`src/rtl/alarm_trigger.sv`:
```
// ============================================================================
//  Module   : alarm_trigger
//  Purpose  : Alarm sequencer; drives the LED chaser 'activate' input from an
//             alarm-time match, with dismiss/snooze handling on a 1 Hz tick.
//             Optional snooze support is enabled with `define ALARM_SNOOZE_EN.
//  Revision : 1.0  initial release
// ============================================================================
`default_nettype none

module alarm_trigger #(
    parameter int unsigned DEF_HOUR   = 7,
    parameter int unsigned DEF_MIN    = 0,
    parameter int unsigned RING_SEC   = 30,
    parameter int unsigned SNOOZE_SEC = 300,
    parameter int unsigned MAX_SNOOZE = 3
) (
    input  logic       clk,
    input  logic       rst,
    input  logic       sec_tick,
    input  logic [4:0] cur_hour,
    input  logic [5:0] cur_min,
    input  logic [5:0] cur_sec,
    input  logic       alarm_en,
    input  logic       set_strobe,
    input  logic [4:0] set_hour,
    input  logic [5:0] set_min,
    input  logic       dismiss,
    input  logic       snooze,
    output logic       activate,
    output logic [1:0] state,
    output logic [3:0] snooze_left,
    output logic [4:0] alm_hour,
    output logic [5:0] alm_min
);

    localparam int unsigned c_MAX_CNT = (RING_SEC > SNOOZE_SEC) ? RING_SEC : SNOOZE_SEC;
    localparam int unsigned c_CNT_W   = $clog2(c_MAX_CNT + 1);

`ifdef ALARM_SNOOZE_EN
    localparam logic [3:0] c_SNOOZE_RELOAD = 4'(MAX_SNOOZE);
`else
    localparam logic [3:0] c_SNOOZE_RELOAD = 4'd0;
`endif

    typedef enum logic [1:0] {
        IDLE    = 2'b00,
        RINGING = 2'b01,
        SNOOZED = 2'b10
    } state_t;

    state_t               r_state_q, w_state_d;
    logic [c_CNT_W-1:0]   r_cnt_q,   w_cnt_d;
    logic [3:0]           r_left_q,  w_left_d;
    logic [4:0]           r_hour_q,  w_hour_d;
    logic [5:0]           r_min_q,   w_min_d;
    logic                 r_act_q;

    logic w_set_ok;
    logic w_match;
    logic w_snooze_take;

    assign w_set_ok = set_strobe && (set_hour <= 5'd23) && (set_min <= 6'd59);

    assign w_match = sec_tick && alarm_en && (r_state_q == IDLE) &&
                     (cur_sec == 6'd0) && (cur_hour == r_hour_q) &&
                     (cur_min == r_min_q);

`ifdef ALARM_SNOOZE_EN
    assign w_snooze_take = snooze && (r_left_q != 4'd0);
`else
    // Snooze is not supported in this build; the input is deliberately ignored.
    logic w_unused_snooze;
    assign w_unused_snooze = snooze;
    assign w_snooze_take   = 1'b0;
`endif

    always_comb begin
        w_state_d = r_state_q;
        w_cnt_d   = r_cnt_q;
        w_left_d  = r_left_q;
        w_hour_d  = r_hour_q;
        w_min_d   = r_min_q;

        if (w_set_ok) begin
            w_hour_d  = set_hour;
            w_min_d   = set_min;
            w_state_d = IDLE;
            w_cnt_d   = '0;
        end else if (!alarm_en) begin
            w_state_d = IDLE;
            w_cnt_d   = '0;
        end else begin
            case (r_state_q)
                IDLE: begin
                    // A dismiss pulse coinciding with the match tick cancels it.
                    if (w_match && !dismiss) begin
                        w_state_d = RINGING;
                        w_cnt_d   = '0;
                        w_left_d  = c_SNOOZE_RELOAD;
                    end
                end
                RINGING: begin
                    if (dismiss) begin
                        w_state_d = IDLE;
                        w_cnt_d   = '0;
                    end else if (w_snooze_take) begin
                        w_state_d = SNOOZED;
                        w_cnt_d   = '0;
                        w_left_d  = r_left_q - 4'd1;
                    end else if (sec_tick) begin
                        if (r_cnt_q == c_CNT_W'(RING_SEC - 1)) begin
                            w_state_d = IDLE;
                            w_cnt_d   = '0;
                        end else begin
                            w_cnt_d = r_cnt_q + c_CNT_W'(1);
                        end
                    end
                end
                SNOOZED: begin
                    if (dismiss) begin
                        w_state_d = IDLE;
                        w_cnt_d   = '0;
                    end else if (sec_tick) begin
                        if (r_cnt_q == c_CNT_W'(SNOOZE_SEC - 1)) begin
                            w_state_d = RINGING;
                            w_cnt_d   = '0;
                        end else begin
                            w_cnt_d = r_cnt_q + c_CNT_W'(1);
                        end
                    end
                end
                default: begin
                    w_state_d = IDLE;
                    w_cnt_d   = '0;
                end
            endcase
        end
    end

    always_ff @(posedge clk) begin
        if (rst) begin
            r_state_q <= IDLE;
            r_cnt_q   <= '0;
            r_left_q  <= c_SNOOZE_RELOAD;
            r_hour_q  <= 5'(DEF_HOUR);
            r_min_q   <= 6'(DEF_MIN);
            r_act_q   <= 1'b0;
        end else begin
            r_state_q <= w_state_d;
            r_cnt_q   <= w_cnt_d;
            r_left_q  <= w_left_d;
            r_hour_q  <= w_hour_d;
            r_min_q   <= w_min_d;
            r_act_q   <= (w_state_d == RINGING);
        end
    end

    assign activate    = r_act_q;
    assign state       = r_state_q;
    assign snooze_left = r_left_q;
    assign alm_hour    = r_hour_q;
    assign alm_min     = r_min_q;

endmodule

`default_nettype wire

```
`config.mk`:
```
export PLATFORM = ihp-sg13g2
export DESIGN_NAME = alarm_trigger
export DESIGN_NICKNAME = d
export VERILOG_FILES = /design/src/rtl/alarm_trigger.sv
export SDC_FILE = /design/constraint.sdc
export NUM_CORES = 1
export LEC_CHECK = 0
export ABC_CLOCK_PERIOD_IN_PS = 1500
export BUFFER_PORTS_ARGS = -buffer_cell sg13g2_buf_4
export CAP_MARGIN = 10
export CELL_PAD_IN_SITES_DETAIL_PLACEMENT = 1
export CELL_PAD_IN_SITES_GLOBAL_PLACEMENT = 1
export CORE_MARGIN = 25
export CORE_UTILIZATION = 39
export CTS_CLUSTER_DIAMETER = 40
export CTS_CLUSTER_SIZE = 8
export DETAILED_ROUTE_END_ITERATION = 8
export PLACE_DENSITY_LB_ADDON = 0.05
export SLEW_MARGIN = 20
export SYNTH_ARGS = -nofsm -noshare
export SYNTH_HDL_FRONTEND = slang
export SYNTH_SLANG_ARGS = --single-unit
```
`constraint.sdc`:
```
create_clock -name clk -period 1.5 [get_ports clk]
set_input_delay 0.075 -clock clk [delete_from_list [all_inputs] [get_ports clk]]
set_output_delay 0.075 -clock clk [all_outputs]
set_load 0.02 [all_outputs]
```
After elaboration in Yosys (flattened, before gate mapping). Cells that the tools add are included.

Bits in registers: 23. Word-level logic and storage cells: 50. Input bits: 35.

$lt $le $gt $ge: 2. $add $sub $neg: 1. Reductions and logical operators: 13. Equal/unequal tests: 10. Bitwise logic cells: 1. Mux-type cells: 18.

Operators with widths (number): two-way mux 9 bit (7); case mux 9 bit (3 select lines) (1); two-way mux 2 bit (9); adder 9 x 1 -> 9 bit (second input constant) (1); equality test 9 x 5 -> 1 bit (second input constant) (1); equality test 9 bit (second input constant) (1); logical AND 1 bit (8); equality test 6 bit (1); <= comparator 6 bit (second input constant) (1); zero test 6 bit (1); inequality test 3 bit (second input constant) (2); case mux 2 bit (3 select lines) (1); equality test 5 bit (1); <= comparator 5 bit (second input constant) (1); equality test 2 x 1 -> 1 bit (second input constant) (2); AND reduction 3 bit (1); OR reduction 3 bit (1); equality test 2 bit (second input constant) (1); zero test 2 bit (1); inequality test 2 x 1 -> 1 bit (second input constant) (1); zero test 1 bit (1); inverter 1 bit (1).

Depth between registers and ports, before layout. Gate-level depths: netlist of the first run.

Depth after elaboration: 11. Depth in mapped cells: 7.

Worst setup path before layout of the first run. OpenSTA, ideal clock, no wires.

Kind: reg2reg. From: reg r_state_q[0] (netlist: state[0]). To: reg r_cnt_q[7]. Path buffers: 0. Period minus slack after synthesis: 1.311 ns. Required time: 1.371 ns. Slack: 0.189 ns. Cell stages (with the launch flop): 7. Arrival: 1.183 ns. Cell sequence: dfrbpq_1 > nor4_2 > nand4_1 > or4_1 > a21o_1 > or3_1 > a21oi_1.

Word-level cells in the longest chain between the ends: 8. Elaborated cells on any way between the ends: 13. Classes of those cells: eq/ne (5); mux (1); reduce/logical (7).

RTL lines: start, declared (RTL line 51) `state_t r_state_q, w_state_d;`; start signal, assigned (RTL line 149) `r_state_q <= w_state_d;`; zero test 2 bit (RTL line 64, 93); logical AND 1 bit (2 in series) (RTL line 64) `assign w_match = sec_tick && alarm_en && (r_state_q == IDLE) &&`; logical AND 1 bit (2 in series) (RTL line 65) `(cur_sec == 6'd0) && (cur_hour == r_hour_q) &&`; logical AND 1 bit (RTL line 96) `if (w_match && !dismiss) begin`; inequality test 2 x 1 -> 1 bit (no line); AND reduction 3 bit (no line); end signal, assigned (RTL line 150) `r_cnt_q <= w_cnt_d;`; end, declared (RTL line 52) `logic [c_CNT_W-1:0] r_cnt_q, w_cnt_d;`.

Several ways; a longest one is shown, not always the timed one. A chain may end at the register's enable or synchronous reset.

Worst setup path after layout of the first run.
From: reg r_state_q[1] (netlist: state[1]). To: reg r_cnt_q[7].

The elaborated chain is that of the path after synthesis.

==> flow_metrics.tcl, run 1 <==
set metrics [dict create \
    tightest_slew_ns 0.243 \
    viasPerCell 5.47 \
    p_total_mw 1.24 \
    numCtsBuffers 5 \
    overflow 0 \
    netlist_instances 169 \
    fmax_ghz 0.710 \
    htree_levels 2 \
    slew_violations 0 \
    syn_avg_cell_area_um2 15.4 \
    fin_nets 283 \
    cp.arrival_ns 1.47 \
    startpoint_type "register" \
    power_density_nw_per_um2 351 \
    cap_violations 0 \
    cp_cell_sequence "nor4_2 > nand4_1 > or4_1 > a21o_1 > or3_1 > a21oi_1" \
    placedCellCount 239 \
    required_ns 1.56 \
    grtUsageTotal_pct 5.37 \
    setup_viol 0 \
    grt_pass1_vias 1496 \
    fin_cells 248 \
    hold_violations 0 \
    port_buffers 47 \
    critPathKind "register to register" \
    dieWidth_um 132 \
    drt_pass1_iterations 4 \
    clk_latency_ns 0.20 \
    vias 1356 \
    grt_max_degree 9 \
    cts.sinks 22 \
    cts-root-buf "buf_4" \
    hp-class "input port to register" \
    slowest_delay_ns 0.30 \
    grt_pass1_wl_um 10200 \
    ctsHoldBuffers 0 \
    gp_congestion 0.540 \
    synth_most_common_cell "dfrbpq_1" \
    drive_gt1_share_pct 22.6 \
    ys_types 30 \
    ys_seq_elements 22 \
    detailed_place_hpwl_um 5640 \
    period_share_pct 93.9 \
    wl_per_cell_um 26.6 \
    top_level_ports 53 \
    metal4_length_um 76 \
    synth_common_cells "22 x dfrbpq_1, 14 x nor2b_1, 13 x a21oi_1" \
    cts_tree "built" \
    wirelength_um 6600 \
    yosysWarnings 1 \
    cts.repair.resized 0 \
    clkSlewWorstSetupHoldPaths_ns 0.05 \
    layout_min_cycle_time_ns 1.41 \
    max-vdd-ir-drop_v 0.00366 \
    drt-metal2-wl_um 3830 \
    netlist_area_um2 2600 \
    ys_seq_area_share_pct 41.4 \
    finClkSkew_ns 0.00332 \
    die_y_um 132 \
    cts_buffer_depth 2 \
    area_growth_pct 35.8 \
    n_fill_cell 457 \
    status "finished, final reports clean" \
    yosys.area.top_type_share_pct 41.4 \
    first_iter_violations 49 \
    grt_setup_unrepaired "false" \
    synthFlopType "dfrbpq_1" \
    synth_top_area_cell "dfrbpq_1" \
    drc 0 \
    ys_top_cells_by_area "dfrbpq_1 41%, xnor2_1 6.7%, mux2_1 6.3%" \
    postCtsSetupBuffers 0 \
    insertedDiodeCount 0 \
    end_kind "register" \
    die_area_um2 17300 \
    initial_core_util_pct 40.4 \
    crit_fanout 6 \
    cp_slowest_cell "or4_1" \
    drv_fanout 0 \
    coreArea_um2 6440 \
    fin_util_pct 54.9 \
    setup_tns_ns 0 \
    ant_nets 0 \
    rows 21 \
    relSlewSlack_pct 90.3 \
    p_leak_nw 176 \
    num_tap_cells 0 \
    wl_metal3_um 2690 \
    antenna_found_initial 0 \
]
stage by stage:
| stage | instance area (um^2) | hold WS, ns | setup WS, ns |
|---|---|---|---|
| after global placement | 3430 | 0.238 | 0.110 |
| after floorplan | 2780 | 0.184 | 0.189 |
| after global routing | 3530 | 0.0309 | 0.000474 |
| after detailed placement | 3430 | 0.247 | 0.0608 |
| after CTS | 3520 | 0.0332 | 0.0406 |
| final | 3530 | 0.0403 | 0.0910 |
layout by cell type, fill, tap and decap left out:
cell type  synthesis  final
nand2b_1           7      7
mux2_1             9      9
a21oi_1           13     13
tiehi              1     22
buf_1              7      9
or2_2              1      1
a21o_1             5      5
nand3_1            8      8
nor4_1             1      1
o21ai_1            9      9
nor4_2             1      1
nand2_1           10     10
buf_2              1      1
a221oi_1           1      1
and2_1             3      3
dfrbpq_1          22     22
inv_1              3      5
tielo              1      4
xnor2_1           12     12
buf_4              0     52
or4_1              1      1
and4_1             3      3
or2_1              3      3
nor3_1             7      7
nor2b_1           14     14
nand4_1           11     11
a21oi_2            1      1
nor2_1            11     11
and3_1             1      1
or3_1              1      1
layer usage:
| metal | part of all wire (%) | track usage [%] | up-vias |
|---|---|---|---|
| Metal4 | 1.2 | 0.184 | 0 |
| Metal5 | 0 | 0 | - |
| Metal2 | 58 | 13.9 | 610 |
| Metal3 | 41 | 8.13 | 8 |
| Metal1 | - | - | 738 |
state kept, by name (all words and copies together), names as in the netlist:
| register | count |
|---|---|
| r_cnt_q | 9 |
| alm_min | 6 |
| alm_hour | 5 |
| state | 2 |
power by group:
part	internal (mW)	total (mW)	switching [mW]
logic	0.0942	0.161	0.0668
clock network	0.127	0.266	0.139
registers	0.803	0.814	0.0107
area by class of cell:
| cell class | instances | area (um^2) | share of cell area, % |
|---|---|---|---|
| Inverter | 3 | 16.3 | 0.462 |
| Timing Repair Buffer | 57 | 757 | 21.4 |
| Tie cell | 26 | 189 | 5.34 |
| Sequential cell | 22 | 1080 | 30.5 |
| Multi-Input combinational cell | 133 | 1410 | 39.9 |
| Clock inverter | 2 | 10.9 | 0.308 |
| Clock buffer | 5 | 72.6 | 2.05 |
worst max-delay path, delay by kind of cell, from the launching register on:
kind,cells,cell delay [ns]
simple gates,4,0.80
compound gates,2,0.29
flops,1,0.19
cells by family after synthesis:
family,after synthesis,synth area share (%)
AOI/OAI and AO/OA,29,11.2
xor gates and xnor gates,12,6.69
buffers and inverters,12,3.84
DFF,22,41.4
muxes,9,6.28
other,2,0.558
and+or+nand+nor,83,30.0
worst paths after layout:
path               from    endpoint  slack [ns]  cells past startpoint
min reg2reg  r_cnt_q[7]  r_cnt_q[7]        0.33                      2
min                 rst  alm_min[1]        0.04                      2
max reg2reg    state[1]  r_cnt_q[7]        0.09                      6
max            state[1]  r_cnt_q[7]        0.09                      6
(Power assumes the default switching activity.)
==> run 2, diff against run 1 <==
CORE_MARGIN = unset   (was 25)
REMOVE_ABC_BUFFERS = 1   (was unset)
==> run 2 against run 1 <==
Combinational power about the same. Maximum frequency decreased by 0.90%. Clock power barely moved. Hold slack got worse by 0.0061 ns. Design area increased by 0.46%. Via count is 4.1% higher. Core utilization up 0.25 points. Sequential power about the same. Count of clock-buffer cells in the layout unchanged. Critical path type unchanged.
==> flow_metrics.tcl, run 2 (synthesis results as in run 1) <==
set metrics [dict create \
    port_buffers 47 \
    hold_violations 0 \
    gp_congestion 0.553 \
    crit_fanout 6 \
    required_ns 1.57 \
    cap_violations 0 \
    r2r-end "r_cnt_q[7]" \
    drt_pass1_iterations 4 \
    power.share.clock_pct 21.3 \
    tightest_slew_ns 0.283 \
    fin_util_pct 55.1 \
    max-vdd-ir-drop_v 0.00246 \
    overflow 0 \
    metal4_length_um 125 \
    critPathCapture "r_cnt_q[7]" \
    status "finished, final reports clean" \
    cts_tree "built" \
    top_level_ports 53 \
    r2r_setup_slack_ns 0.08 \
    dieWidth_um 117 \
    insertedDiodeCount 0 \
    slew_violations 0 \
    netSwitchingPower_uw 212 \
    layout_min_cycle_time_ns 1.42 \
    htree_levels 2 \
    finClkSkew_ns 0.00588 \
    wl_per_cell_um 25.5 \
    drc 0 \
    n_fill_cell 471 \
    first_iter_violations 64 \
    vias 1411 \
    die_y_um 117 \
    viasPerCell 5.64 \
    drv_fanout 0 \
    wl_metal3_um 2450 \
    wirelength_um 6390 \
    ctsHoldBuffers 0 \
    rows 21 \
    p_total_mw 1.24 \
    cts.sinks 22 \
    fmax_ghz 0.703 \
    p_leak_nw 174 \
    clk_latency_ns 0.19 \
    pwr-share-seq_pct 65.9 \
    detailed_place_hpwl_um 5320 \
    fin_nets 285 \
    numCtsBuffers 5 \
    crit_start "alm_hour[3]" \
    layout_common_cells "52 x buf_4, 22 x dfrbpq_1, 22 x tiehi" \
    regMostFlops "r_cnt_q" \
    end_kind "register" \
    relSlewSlack_pct 88.7 \
    coreArea_um2 6440 \
    grt_pass1_wl_um 9990 \
    cts_buffer_depth 2 \
    drt-metal2-wl_um 3810 \
    initial_core_util_pct 40.4 \
    swShare_pct 17.1 \
    critPathKind "register to register" \
    drive_gt1_share_pct 22.8 \
    cts-root-buf "buf_4" \
    area_growth_pct 36.4 \
    grt_pass1_vias 1480 \
    reg2regPathDepth 7 \
    mostFrequentLayoutCell "buf_4" \
    grtUsageTotal_pct 6.64 \
    ant_nets 0 \
    num_tap_cells 0 \
    r2r-start "alm_hour[3]" \
    setup_viol 0 \
    grt_max_degree 9 \
    clkSlewWorstSetupHoldPaths_ns 0.05 \
    period_share_pct 94.8 \
    combPwrFrac_pct 12.8 \
    antenna_found_initial 0 \
    p_int_mw 1.02 \
    startpoint_type "register" \
    cp.arrival_ns 1.49 \
    die_area_um2 13600 \
    hp-class "input port to register" \
    power_density_nw_per_um2 348 \
    largest_register_ffs 9 \
]
-- run 2: cell types whose count changed in the layout (fill, tap and decap cells not counted), sizes merged --
cell | previous run | this run
buf | 62 | 64
-- run 2: through the flow --
step / cells / cell area (um^2) / worst slack (ns) / hold WS, ns / setup TNS (ns)
after floorplan: 184 / 2690 / 0.139 / 0.128 / 0
after global placement: 237 / 3420 / 0.129 / 0.236 / 0
after detailed placement: 237 / 3420 / 0.113 / 0.242 / 0
after CTS: 244 / 3500 / 0.0930 / 0.0292 / 0
after global routing: 250 / 3550 / -0.00609 / 0.0228 / -0.00609
final: 250 / 3550 / 0.0782 / 0.0342 / 0
-- run 2: final cells by class --
cell class,count,area (um^2),area share (%)
Inverter,3,16.3,0.460
Clock buffer,5,72.6,2.04
Sequential cell,22,1080,30.4
Timing Repair Buffer,59,771,21.7
Tie cell,26,189,5.32
Clock inverter,2,10.9,0.307
Multi-Input combinational cell,133,1410,39.8
-- run 2: worst min-delay path by stage --
| stage | startpoint | end | cells after the start | slack (ns) |
|---|---|---|---|---|
| detailed placement | rst | alm_hour[3] | 2 | 0.24 |
| CTS | rst | alm_hour[3] | 2 | 0.03 |
| global placement | rst | alm_hour[4] | 2 | 0.24 |
| floorplan | rst | alm_min[0] | 1 | 0.13 |
| finish | rst | alm_hour[3] | 2 | 0.03 |
| global route | rst | alm_hour[3] | 2 | 0.02 |
-- run 2: power groups by stage --
stage / combinational (mW) / clock [mW] / sequential, mW
global placement: 0.153 / 0 / 0.823
CTS: 0.159 / 0.277 / 0.814
floorplan: 0.0614 / 0 / 0.831
finish: 0.158 / 0.263 / 0.814
global route: 0.171 / 0.301 / 0.814
detailed placement: 0.158 / 0 / 0.825
-- run 2: layer usage --
layer | up-vias | track usage [%] | part of all wire (%)
Metal1 | 744 | - | -
Metal2 | 636 | 19.0 | 60
Metal3 | 31 | 8.94 | 38
Metal4 | 0 | 0 | 2.0
Metal5 | - | 0 | 0
-- run 2: worst max-delay path, cell delays in order, from the launching register on --
cell and delay [ns]:
dfrbpq_1 0.22, xnor2_1 0.11, nand4_1 0.15, or4_1 0.31
buf_1 0.10, a21o_2 0.18, or3_1 0.16, a21oi_1 0.07
-- run 2: timing repair --
| action | 4_1_cts | 5_1_grt |
|---|---|---|
| setup buffers | 0 | 6 |
| endpoints found under the setup margin | 0 | 3 |
| gates resized for setup | 0 | 1 |
==> run 3, diff against run 2 <==
CTS_BUF_LIST = sg13g2_buf_8 sg13g2_buf_16   (was unset)
==> run 3 against run 2 <==
Core utilization grew 0.68 points. Sequential power is essentially flat. Clock power grew 53%. Sequential share of layout area shrank 0.37 points. Highest routed layer unchanged. Critical path depth is the same. Worst setup slack lost 0.014 ns. Maximum frequency shrank 0.97%.
==> flow_metrics.tcl, run 3 (synthesis results as in run 1) <==
set metrics [dict create \
    dr.max_layer_used "Metal4" \
    clkSlewWorstSetupHoldPaths_ns 0.03 \
    p_total_mw 1.38 \
    grtUsageTotal_pct 6.65 \
    hold_violations 0 \
    setup_viol 0 \
    drt_pass1_iterations 4 \
    fin_nets 285 \
    metal4_length_um 86 \
    clk_latency_ns 0.14 \
    relSlewSlack_pct 89.1 \
    startpoint_type "register" \
    fmax_ghz 0.697 \
    area_growth_pct 38.1 \
    detailed_place_hpwl_um 5320 \
    cts_tree "built" \
    finClkSkew_ns 0.00209 \
    insertedDiodeCount 0 \
    wl_metal3_um 2410 \
    cts-root-buf "buf_8" \
    crit_fanout 6 \
    p_leak_nw 174 \
    end_kind "register" \
    port_buffers 47 \
    initial_core_util_pct 40.4 \
    drive_gt1_share_pct 22.4 \
    cp_cell_sequence "xnor2_1 > nand4_1 > or4_1 > buf_1 > a21o_1 > or3_1 > a21oi_1" \
    fin_cells 250 \
    cp_slowest_cell "or4_1" \
    slowest_delay_ns 0.31 \
    rows 21 \
    period_share_pct 95.7 \
    dieWidth_um 117 \
    vias 1403 \
    required_ns 1.51 \
    overflow 0 \
    power_density_nw_per_um2 384 \
    regMostFlops "r_cnt_q" \
    numCtsBuffers 5 \
    layout_min_cycle_time_ns 1.44 \
    hp-class "input port to register" \
    ctsHoldBuffers 0 \
    coreArea_um2 6440 \
    grt_pass1_vias 1486 \
    num_tap_cells 0 \
    grt_max_degree 9 \
    cap_violations 0 \
    layout_common_cells "47 x buf_4, 22 x dfrbpq_1, 22 x tiehi" \
    gp_congestion 0.553 \
    drt-metal2-wl_um 3920 \
    die_y_um 117 \
    antenna_found_initial 0 \
    cts.sinks 22 \
    mostFrequentLayoutCell "buf_4" \
    wl_per_cell_um 25.6 \
    grt_pass1_wl_um 10100 \
    setup_tns_ns 0 \
    max-vdd-ir-drop_v 0.00247 \
    cp.arrival_ns 1.45 \
    placedCellCount 237 \
    slew_violations 0 \
    ant_nets 0 \
    wirelength_um 6410 \
    htree_levels 2 \
    first_iter_violations 42 \
    drc 0 \
    die_area_um2 13600 \
    drv_fanout 0 \
    top_level_ports 53 \
    tightest_slew_ns 0.274 \
    cts_buffer_depth 2 \
    largest_register_ffs 9 \
    critPathKind "register to register" \
    status "finished, final reports clean" \
    viasPerCell 5.61 \
]
[run 3: cell types whose count changed in the layout (fill, tap and decap cells not counted)]
cell    previous run  this run
a21o_2             1         0
buf_8              0         5
a21o_1             4         5
buf_4             52        47
[run 3: final cells by class]
cell class | count | area (um^2)
Sequential cell | 22 | 1080
Clock buffer | 5 | 118
Tie cell | 26 | 189
Fill cell | 465 | 2850
Clock inverter | 2 | 10.9
Multi-Input combinational cell | 133 | 1410
Inverter | 3 | 16.3
Timing Repair Buffer | 59 | 771
[run 3: critical path: cells and delay by family, from the launching register on]
kind / cells / cell delay, ns
and+or+nand+nor: 3 / 0.63
AOI/OAI and AO/OA: 2 / 0.26
DFF: 1 / 0.21
xor gates and xnor gates: 1 / 0.11
buffers and inverters: 1 / 0.10
[run 3: what timing repair did]
item                                   4_1_cts  5_1_grt
endpoints found under the hold margin        0        0
gates resized for setup                      0        0
setup endpoints to repair                    0        2
setup buffers                                0        6
[run 3: power breakdown]
part           total (mW)  switching [mW]  internal [mW]
logic               0.159          0.0648         0.0938
clock network       0.403           0.153          0.250
registers           0.817          0.0108          0.807
total                1.38           0.229           1.15
[run 3: stage by stage]
stage          worst slack, ns  hold WS, ns  utilization, %  instance area [um^2]
2_1_floorplan            0.139        0.128               -                  2690
3_3_place_gp             0.129        0.236            53.1                  3420
3_5_place_dp             0.113        0.242            53.1                  3420
5_1_grt                -0.0249       0.0857            55.8                  3590
6_report                0.0644       0.0903            55.8                  3590
4_1_cts                 0.0979       0.0874            55.1                  3550
[run 3: routing by layer]
| layer | global-route usage, % | vias up |
|---|---|---|
| Metal5 | 0 | - |
| Metal4 | 0 | 0 |
| Metal3 | 8.81 | 27 |
| Metal2 | 19.3 | 631 |
| Metal1 | - | 745 |
[run 3: final timing paths]
| check | from | endpoint | slack, ns | cells past startpoint |
|---|---|---|---|---|
| hold / removal | rst | alm_hour[3] | 0.09 | 2 |
| setup / recovery | alm_min[1] | r_cnt_q[7] | 0.06 | 7 |
| hold reg to reg | alm_hour[4] | alm_hour[4] | 0.34 | 2 |
| setup reg to reg | alm_min[1] | r_cnt_q[7] | 0.06 | 7 |
